--- config.mk ---
export PLATFORM = asap7
export DESIGN_NAME = au_prefix_and_stream
export DESIGN_NICKNAME = d
export VERILOG_FILES = /design/src/rtl/au_prefix_and_stream.sv
export SDC_FILE = /design/constraint.sdc
export NUM_CORES = 1
export LEC_CHECK = 0
export BUFFER_PORTS_ARGS = -buffer_cell BUFx2_ASAP7_75t_R
export CAP_MARGIN = 20
export CELL_PAD_IN_SITES_DETAIL_PLACEMENT = 0
export CELL_PAD_IN_SITES_GLOBAL_PLACEMENT = 1
export CORE_MARGIN = 1
export CORE_UTILIZATION = 40
export CORNER = TC
export CTS_CLUSTER_DIAMETER = 25
export DETAILED_ROUTE_END_ITERATION = 8
export PLACE_DENSITY = 0.71
export SYNTH_ARGS = -nofsm -noshare
export SYNTH_HDL_FRONTEND = slang
export SYNTH_SLANG_ARGS = --single-unit
--- constraint.sdc ---
# times in ps, capacitances in fF
create_clock -name clk -period 612 [get_ports clk]
set_input_delay 61.2 -clock clk [delete_from_list [all_inputs] [get_ports clk]]
set_output_delay 61.2 -clock clk [all_outputs]
set_load 5 [all_outputs]
--- src/rtl/au_prefix_and_stream.sv ---
// au_prefix_and_stream
// Streaming prefix-AND over framed beats. Each accepted beat produces a
// registered running AND (bit 0 scanned first), seeded by a carry that
// links the beats of one frame. The output is a one-deep valid/ready stage
// with a latency of one cycle. ARCH selects the prefix network:
// 0 = ripple, 1 = Kogge-Stone, 2 = Sklansky. All three are functionally
// identical.
module au_prefix_and_stream #(
   parameter int WIDTH = 8,
   parameter int ARCH  = 0,
   parameter int CNTW  = 8
) (
   input  logic             clk,
   input  logic             rst,
   input  logic             in_valid,
   output logic             in_ready,
   input  logic [WIDTH-1:0] in_data,
   input  logic             in_last,
   output logic             out_valid,
   input  logic             out_ready,
   output logic [WIDTH-1:0] out_data,
   output logic             out_last,
   output logic             out_all,
   output logic [CNTW-1:0]  out_idx
);

   localparam int              LEVELS  = (WIDTH > 1) ? $clog2(WIDTH) : 1;
   localparam logic [CNTW-1:0] IDX_MAX = '1;

   typedef enum logic {
      IDLE,
      INFRAME
   } state_t;

   state_t           state;
   state_t           state_next;

   logic             carry;        // AND of every bit of the frame so far
   logic [CNTW-1:0]  idx_cnt;      // index the next beat of the open frame gets
   logic             accept;       // input transfer this cycle
   logic             frame_open;   // a partial frame is in progress
   logic             carry_eff;    // seed for the beat being accepted
   logic [CNTW-1:0]  idx_eff;      // index of the beat being accepted
   logic [CNTW-1:0]  idx_inc;      // saturating successor of idx_eff
   logic [WIDTH-1:0] prefix_raw;   // prefix AND of in_data alone
   logic [WIDTH-1:0] prefix_beat;  // prefix AND including the carry

   // The output stage is the only storage, so it can take a beat whenever
   // it is empty or being emptied in the same cycle.
   assign in_ready = !out_valid || out_ready;
   assign accept   = in_valid && in_ready;

   // ------------------------------------------------------------------
   // Prefix-AND network over in_data
   // ------------------------------------------------------------------
   if (ARCH == 1) begin : g_kogge_stone
      // Kogge-Stone: every bit combines with the bit 2^lvl below it.
      always_comb begin
         logic [WIDTH-1:0] cur;
         logic [WIDTH-1:0] nxt;
         cur = in_data;
         nxt = in_data;
         for (int lvl = 0; lvl < LEVELS; lvl++) begin
            nxt = cur;
            for (int i = 0; i < WIDTH; i++) begin
               if (i >= (1 << lvl)) begin
                  nxt[i] = cur[i] & cur[i - (1 << lvl)];
               end
            end
            cur = nxt;
         end
         prefix_raw = cur;
      end
   end else if (ARCH == 2) begin : g_sklansky
      // Sklansky: upper half of each 2^(lvl+1) group takes the top bit of
      // the lower half.
      always_comb begin
         logic [WIDTH-1:0] cur;
         logic [WIDTH-1:0] nxt;
         cur = in_data;
         nxt = in_data;
         for (int lvl = 0; lvl < LEVELS; lvl++) begin
            nxt = cur;
            for (int i = 0; i < WIDTH; i++) begin
               if (((i >> lvl) & 1) == 1) begin
                  nxt[i] = cur[i] & cur[((i >> lvl) << lvl) - 1];
               end
            end
            cur = nxt;
         end
         prefix_raw = cur;
      end
   end else begin : g_ripple
      // Ripple: a single AND chain from bit 0 upward.
      always_comb begin
         logic run;
         // NOTE: every combinational output gets a default before any
         // conditional logic, so no path leaves it unassigned (no latch).
         prefix_raw = '0;
         run        = 1'b1;
         for (int i = 0; i < WIDTH; i++) begin
            run           = run & in_data[i];
            prefix_raw[i] = run;
         end
      end
   end

   // ------------------------------------------------------------------
   // Frame state machine
   // ------------------------------------------------------------------

   // State register.
   always_ff @(posedge clk or posedge rst) begin
      if (rst) begin
         // NOTE: sequential state uses non-blocking assignments so every
         // register samples pre-edge values regardless of process order.
         state <= IDLE;
      end else begin
         state <= state_next;
      end
   end

   // Next state: a beat without in_last opens a frame, in_last closes it.
   always_comb begin
      state_next = state;
      if (accept) begin
         state_next = in_last ? IDLE : INFRAME;
      end
   end

   // FSM outputs: outside a frame the seed is always carry 1 and index 0.
   always_comb begin
      frame_open = (state == INFRAME);
      carry_eff  = frame_open ? carry : 1'b1;
      idx_eff    = frame_open ? idx_cnt : '0;
   end

   assign prefix_beat = prefix_raw & {WIDTH{carry_eff}};
   assign idx_inc     = (idx_eff == IDX_MAX) ? idx_eff : idx_eff + 1'b1;

   // ------------------------------------------------------------------
   // Frame context and output stage
   // ------------------------------------------------------------------

   // Carry and beat counter advance on every accepted beat; in_last rearms.
   always_ff @(posedge clk or posedge rst) begin
      if (rst) begin
         carry   <= 1'b1;
         idx_cnt <= '0;
      end else if (accept) begin
         if (in_last) begin
            carry   <= 1'b1;
            idx_cnt <= '0;
         end else begin
            carry   <= prefix_beat[WIDTH-1];
            idx_cnt <= idx_inc;
         end
      end
   end

   // Output register: load on accept, drain on output transfer, else hold.
   always_ff @(posedge clk or posedge rst) begin
      if (rst) begin
         out_valid <= 1'b0;
         out_data  <= '0;
         out_last  <= 1'b0;
         out_all   <= 1'b0;
         out_idx   <= '0;
      end else if (accept) begin
         out_valid <= 1'b1;
         out_data  <= prefix_beat;
         out_last  <= in_last;
         out_all   <= prefix_beat[WIDTH-1];
         out_idx   <= idx_eff;
      end else if (out_ready) begin
         out_valid <= 1'b0;
      end
   end

endmodule

# Word level (Yosys, flattened, before mapping)
# Index checks and enable logic that the tools add are counted.
# Widths: inputs -> output; s select.
[word_totals]
output_inout_bits = 20
input_bits = 13
word_cells = 30
ff_bits = 29
[classes]
n_reduce_logical = 4
addsub = 1
bitwise_logic = 8
n_eq_ne = 1
n_mux = 8
[op_table]
columns = ["op", "n"]
rows = [
  ["$mux 8", 3],
  ["$add 8x1->8 const B", 1],
  ["$and 8x8->8", 1],
  ["$eq 8x8->1 const B", 1],
  ["$and 1x1->1", 7],
  ["$mux 1", 5],
  ["$reduce_bool 2->1", 1],
  ["$logic_and 1x1->1", 1],
  ["$logic_not 1->1", 1],
  ["$logic_or 1x1->1", 1],
]

# Logic depth before layout (Yosys ltp)
[logic_depth]
word_depth = 9
mapped_depth = 5
ltp_nobuf = 4

# Worst setup path after synthesis
# OpenSTA, ideal clock, no wires.
[synth_path]
kind = "flip-flop to flip-flop"
from = "register state, in the netlist frame_open"
to = "register idx_cnt[3]"
required_time_ps = 583.7
n_path_buf = 1
slack_ps = 357.5
path_stages_with_launch = 6
arrival_ps = 226.1
synth_period_minus_slack_ps = 254.5
setup_time_ps = 28.3
cell_sequence = "DFFASRHQNx1 OR3x1 BUFx6f OR3x2 OA211x2 AOI211x1"
[synth_between]
elab_chain_cells = 4
word_cells_on_any_way = 5
cone_classes = "add/sub (1); eq/ne (1); mux (3)"
[synth_rtl]
columns = ["item", "line", "text"]
rows = [
  ["start: declaration", "35", "state_t state;"],
  ["start signal: assignment", "119", "state <= state_next;"],
  ["$mux 8 (*)", "135", "idx_eff = frame_open ? idx_cnt : '0;"],
  ["$add 8x1->8 or $eq 8x8->1 (tied branches)", "139", "assign idx_inc = (idx_eff == IDX_MAX) ? idx_eff : idx_eff + 1'b1;"],
  ["$mux 8 (*)", "139", ""],
  ["$mux 8 (*)", "151", "if (in_last) begin"],
  ["end signal: assignment", "156", "idx_cnt <= idx_inc;"],
  ["end: declaration", "39", "logic [CNTW-1:0] idx_cnt;"],
]
# Mark *: on every way between the ends. The rest lies on a longest branch, timed or not.
# A chain may end at the register's enable or synchronous reset.

# Final worst setup path
# Ends and elaborated chain as after synthesis.

==> results_dict.tcl <==
set metrics [dict create \
    ctsHoldBuffers 0 \
    setup_tns_ps 0 \
    status "finished clean" \
    synth-simple-area-share 0.1690 \
    crit_slowest_cell "DFFASRHQNx1" \
    post_drt_via_cell_ratio 5.783 \
    drc 0 \
    synth_area_leaders "DFFASRHQNx1, OAI21x1, INVx1" \
    synth_comb_area_leader "compound AO/OA/AOI/OAI gates" \
    yosysTopAreaCell "DFFASRHQNx1" \
    hp-class "input port to flip-flop" \
    cts_num_sinks 28 \
    start_util 0.4158 \
    endpoint_kind "flip-flop" \
    path_cells "OR3x1 > OR3x2 > OA211x2 > AOI211x1" \
    crit_path_max_fanout 16 \
    core_area_um2 50.42 \
    core.rowCount 26 \
    ys.flop_type "DFFASRHQNx1" \
    tightest_slew_ps 158.1 \
    synth_xor_area_frac 0.007650 \
    period_needed_ps 316.6 \
    drtIter0Drc 21 \
    area_growth_pct 22.74 \
    dr.pass1.iters 2 \
    n_fill_cell 280 \
    crit_path_start_kind "flip-flop" \
    gp_congestion 0.5243 \
    finalCritPeriodShare 0.5173 \
    ys_warn_count 1 \
    yosysSeqAreaShare 0.5063 \
    synth_top_area_frac 0.5063 \
    clk_root_buffer_cell "BUFx2" \
    timing_worst_setup_path_type "flip-flop to flip-flop" \
    routedWlPerCell_um 1.510 \
    cts_setup_buffers 0 \
    synth_compound_area_frac 0.2232 \
    cts.reportedPaths.clkPinSlew_ps 46 \
    postSynthAreaPerCell_um2 0.1436 \
    drv_cap 0 \
    cts_max_level 1 \
    synth_fa_ha_area_frac 0 \
    syn_area_um2 20.97 \
    grt_max_degree 29 \
    grt_pass1_wl_um 629 \
    leakage_nw 17.43 \
    synth.most_common_cell "DFFASRHQNx1" \
    numCtsBuffers 3 \
    setup_viol 0 \
    max_freq_mhz 3159 \
    cts_tree "built" \
    dp_hpwl_um 277.3 \
    gr-total-overflow 0 \
    portBuffers 32 \
    async_reset_ff_frac 1.000 \
    utilization 0.5104 \
    clk_latency_ps 52 \
    finalHoldViolations 0 \
    final_layout_size_suffix_gt1_frac 0.2836 \
    crit_required_ps 644 \
    peakVddDrop_v 0.001100 \
    relSlewSlack 0.5060 \
    clock_path_buffers 2 \
    cpPeakStageDelay_ps 113 \
    rsz0062_at_grt "false" \
    worstPathArrival_ps 349 \
    dieArea_um2 85.36 \
    drv_slew 0 \
    insertedDiodeCount 0 \
    grt_usage 0.05652 \
    p_per_area_nw_per_um2 3614 \
    die_y_um 9.239 \
    synth.distinct_cells 28 \
    post_cts_resized 0 \
    first_global_vias 1420 \
    syn_inst 146 \
    ant_nets 0 \
    design_area_um2 25.73 \
    yosys-top-cells-count "DFFASRHQNx1, INVx1, AO21x1" \
    nets 215 \
    vias 1463 \
    fin_skew_ps 5.426 \
    placed_area_um2 25.34 \
    synth_seq_cells 28 \
    wl_um 382 \
    fp.dieW_um 9.239 \
    io_pins 33 \
]
==> per-stage QoR <==
stage / power [W] / worst slack [ps] / std cells / hold WS [ps]
after global placement: 0.00006810 / 309.2 / 249 / 56.49
after global routing: 0.00009677 / 287.9 / 253 / 21.56
final: 0.00009300 / 295.4 / 253 / 22.59
after CTS: 0.00009418 / 298.1 / 253 / 20.28
after floorplan: 0.00006318 / 357.5 / 173 / 54.76
after detailed placement: 0.00006831 / 304.3 / 249 / 56.79
==> where the power goes <==
part           internal [W]  switching, W  leakage, nW
Clock             0.0000106     0.0000156        0.443
Combinational    0.00000848     0.0000153         12.8
Sequential        0.0000388    0.00000422         4.22
Total             0.0000578     0.0000352         17.4
==> final timing paths <==
path	depth (start not counted)	to	startpoint	slack, ps
setup / recovery	4	idx_cnt[3]$_DFFE_PP0P_	frame_open$_DFFE_PP0P_	295
hold / removal	3	out_valid$_DFFE_PP0P_	in_valid	23
setup reg to reg	4	idx_cnt[3]$_DFFE_PP0P_	frame_open$_DFFE_PP0P_	295
hold reg to reg	1	out_idx[7]$_DFFE_PP0P_	out_idx[7]$_DFFE_PP0P_	54
max in group asynchronous	3	carry$_DFFE_PP1P_	rst	529
min in group asynchronous	3	out_data[1]$_DFFE_PP0P_	rst	34
==> worst max-delay path, delay by kind of cell, from the launching register on <==
family	cells	cell delay [ps]
flops	1	113
simple gates	2	128
compound gates	2	54
==> flip-flops by register name, indices dropped and copies added (netlist names) <==
name        count
idx_cnt         8
out_data        8
out_idx         8
carry           1
frame_open      1
out_last        1
out_valid       1
==> kinds of logic after synthesis <==
kind of cell,count (synthesis)
compound gates,42
xor+xnor,1
buf+inv,36
flops,28
other cells,1
simple gates,38
==> routing by layer <==
metal / global-route usage / wire (µm)
M2: 0.1183 / 146
M3: 0.1154 / 187
M4: 0.01427 / 26
M5: 0.02732 / 21
M6: 0 / 0
M7: 0 / 0
==> layout by cell type (no fill, tap or decap), types with 2 or more instances in the layout <==
| cell type | count |
|---|---|
| OA211x2 | 4 |
| DFFASRHQNx1 | 28 |
| INVx1 | 27 |
| AND5x1 | 2 |
| NOR2x1 | 3 |
| AND2x2 | 6 |
| OAI21x1 | 11 |
| AOI21x1 | 2 |
| BUFx2 | 35 |
| AND4x1 | 2 |
| TIEHIx1 | 28 |
| NAND2x1 | 3 |
| OA21x2 | 5 |
| AO21x1 | 13 |
| AOI211x1 | 2 |
| OR3x1 | 11 |
| OR4x1 | 4 |
| AND3x1 | 2 |
| OAI22x1 | 2 |
| AOI22x1 | 2 |
| OR2x2 | 2 |
==> layout make-up <==
| cell class | count | area, µm² | share of cell area |
|---|---|---|---|
| flip-flops and latches | 28 | 10.61 | 0.4125 |
| multi-input cells | 81 | 8.384 | 0.3258 |
| repair buffers | 33 | 2.420 | 0.09405 |
| well taps | 52 | 1.516 | 0.05892 |
| tie cells | 28 | 1.225 | 0.04759 |
| inverters | 27 | 1.181 | 0.04589 |
| clock buffers | 4 | 0.3937 | 0.01530 |
(Power assumes the default switching activity.)
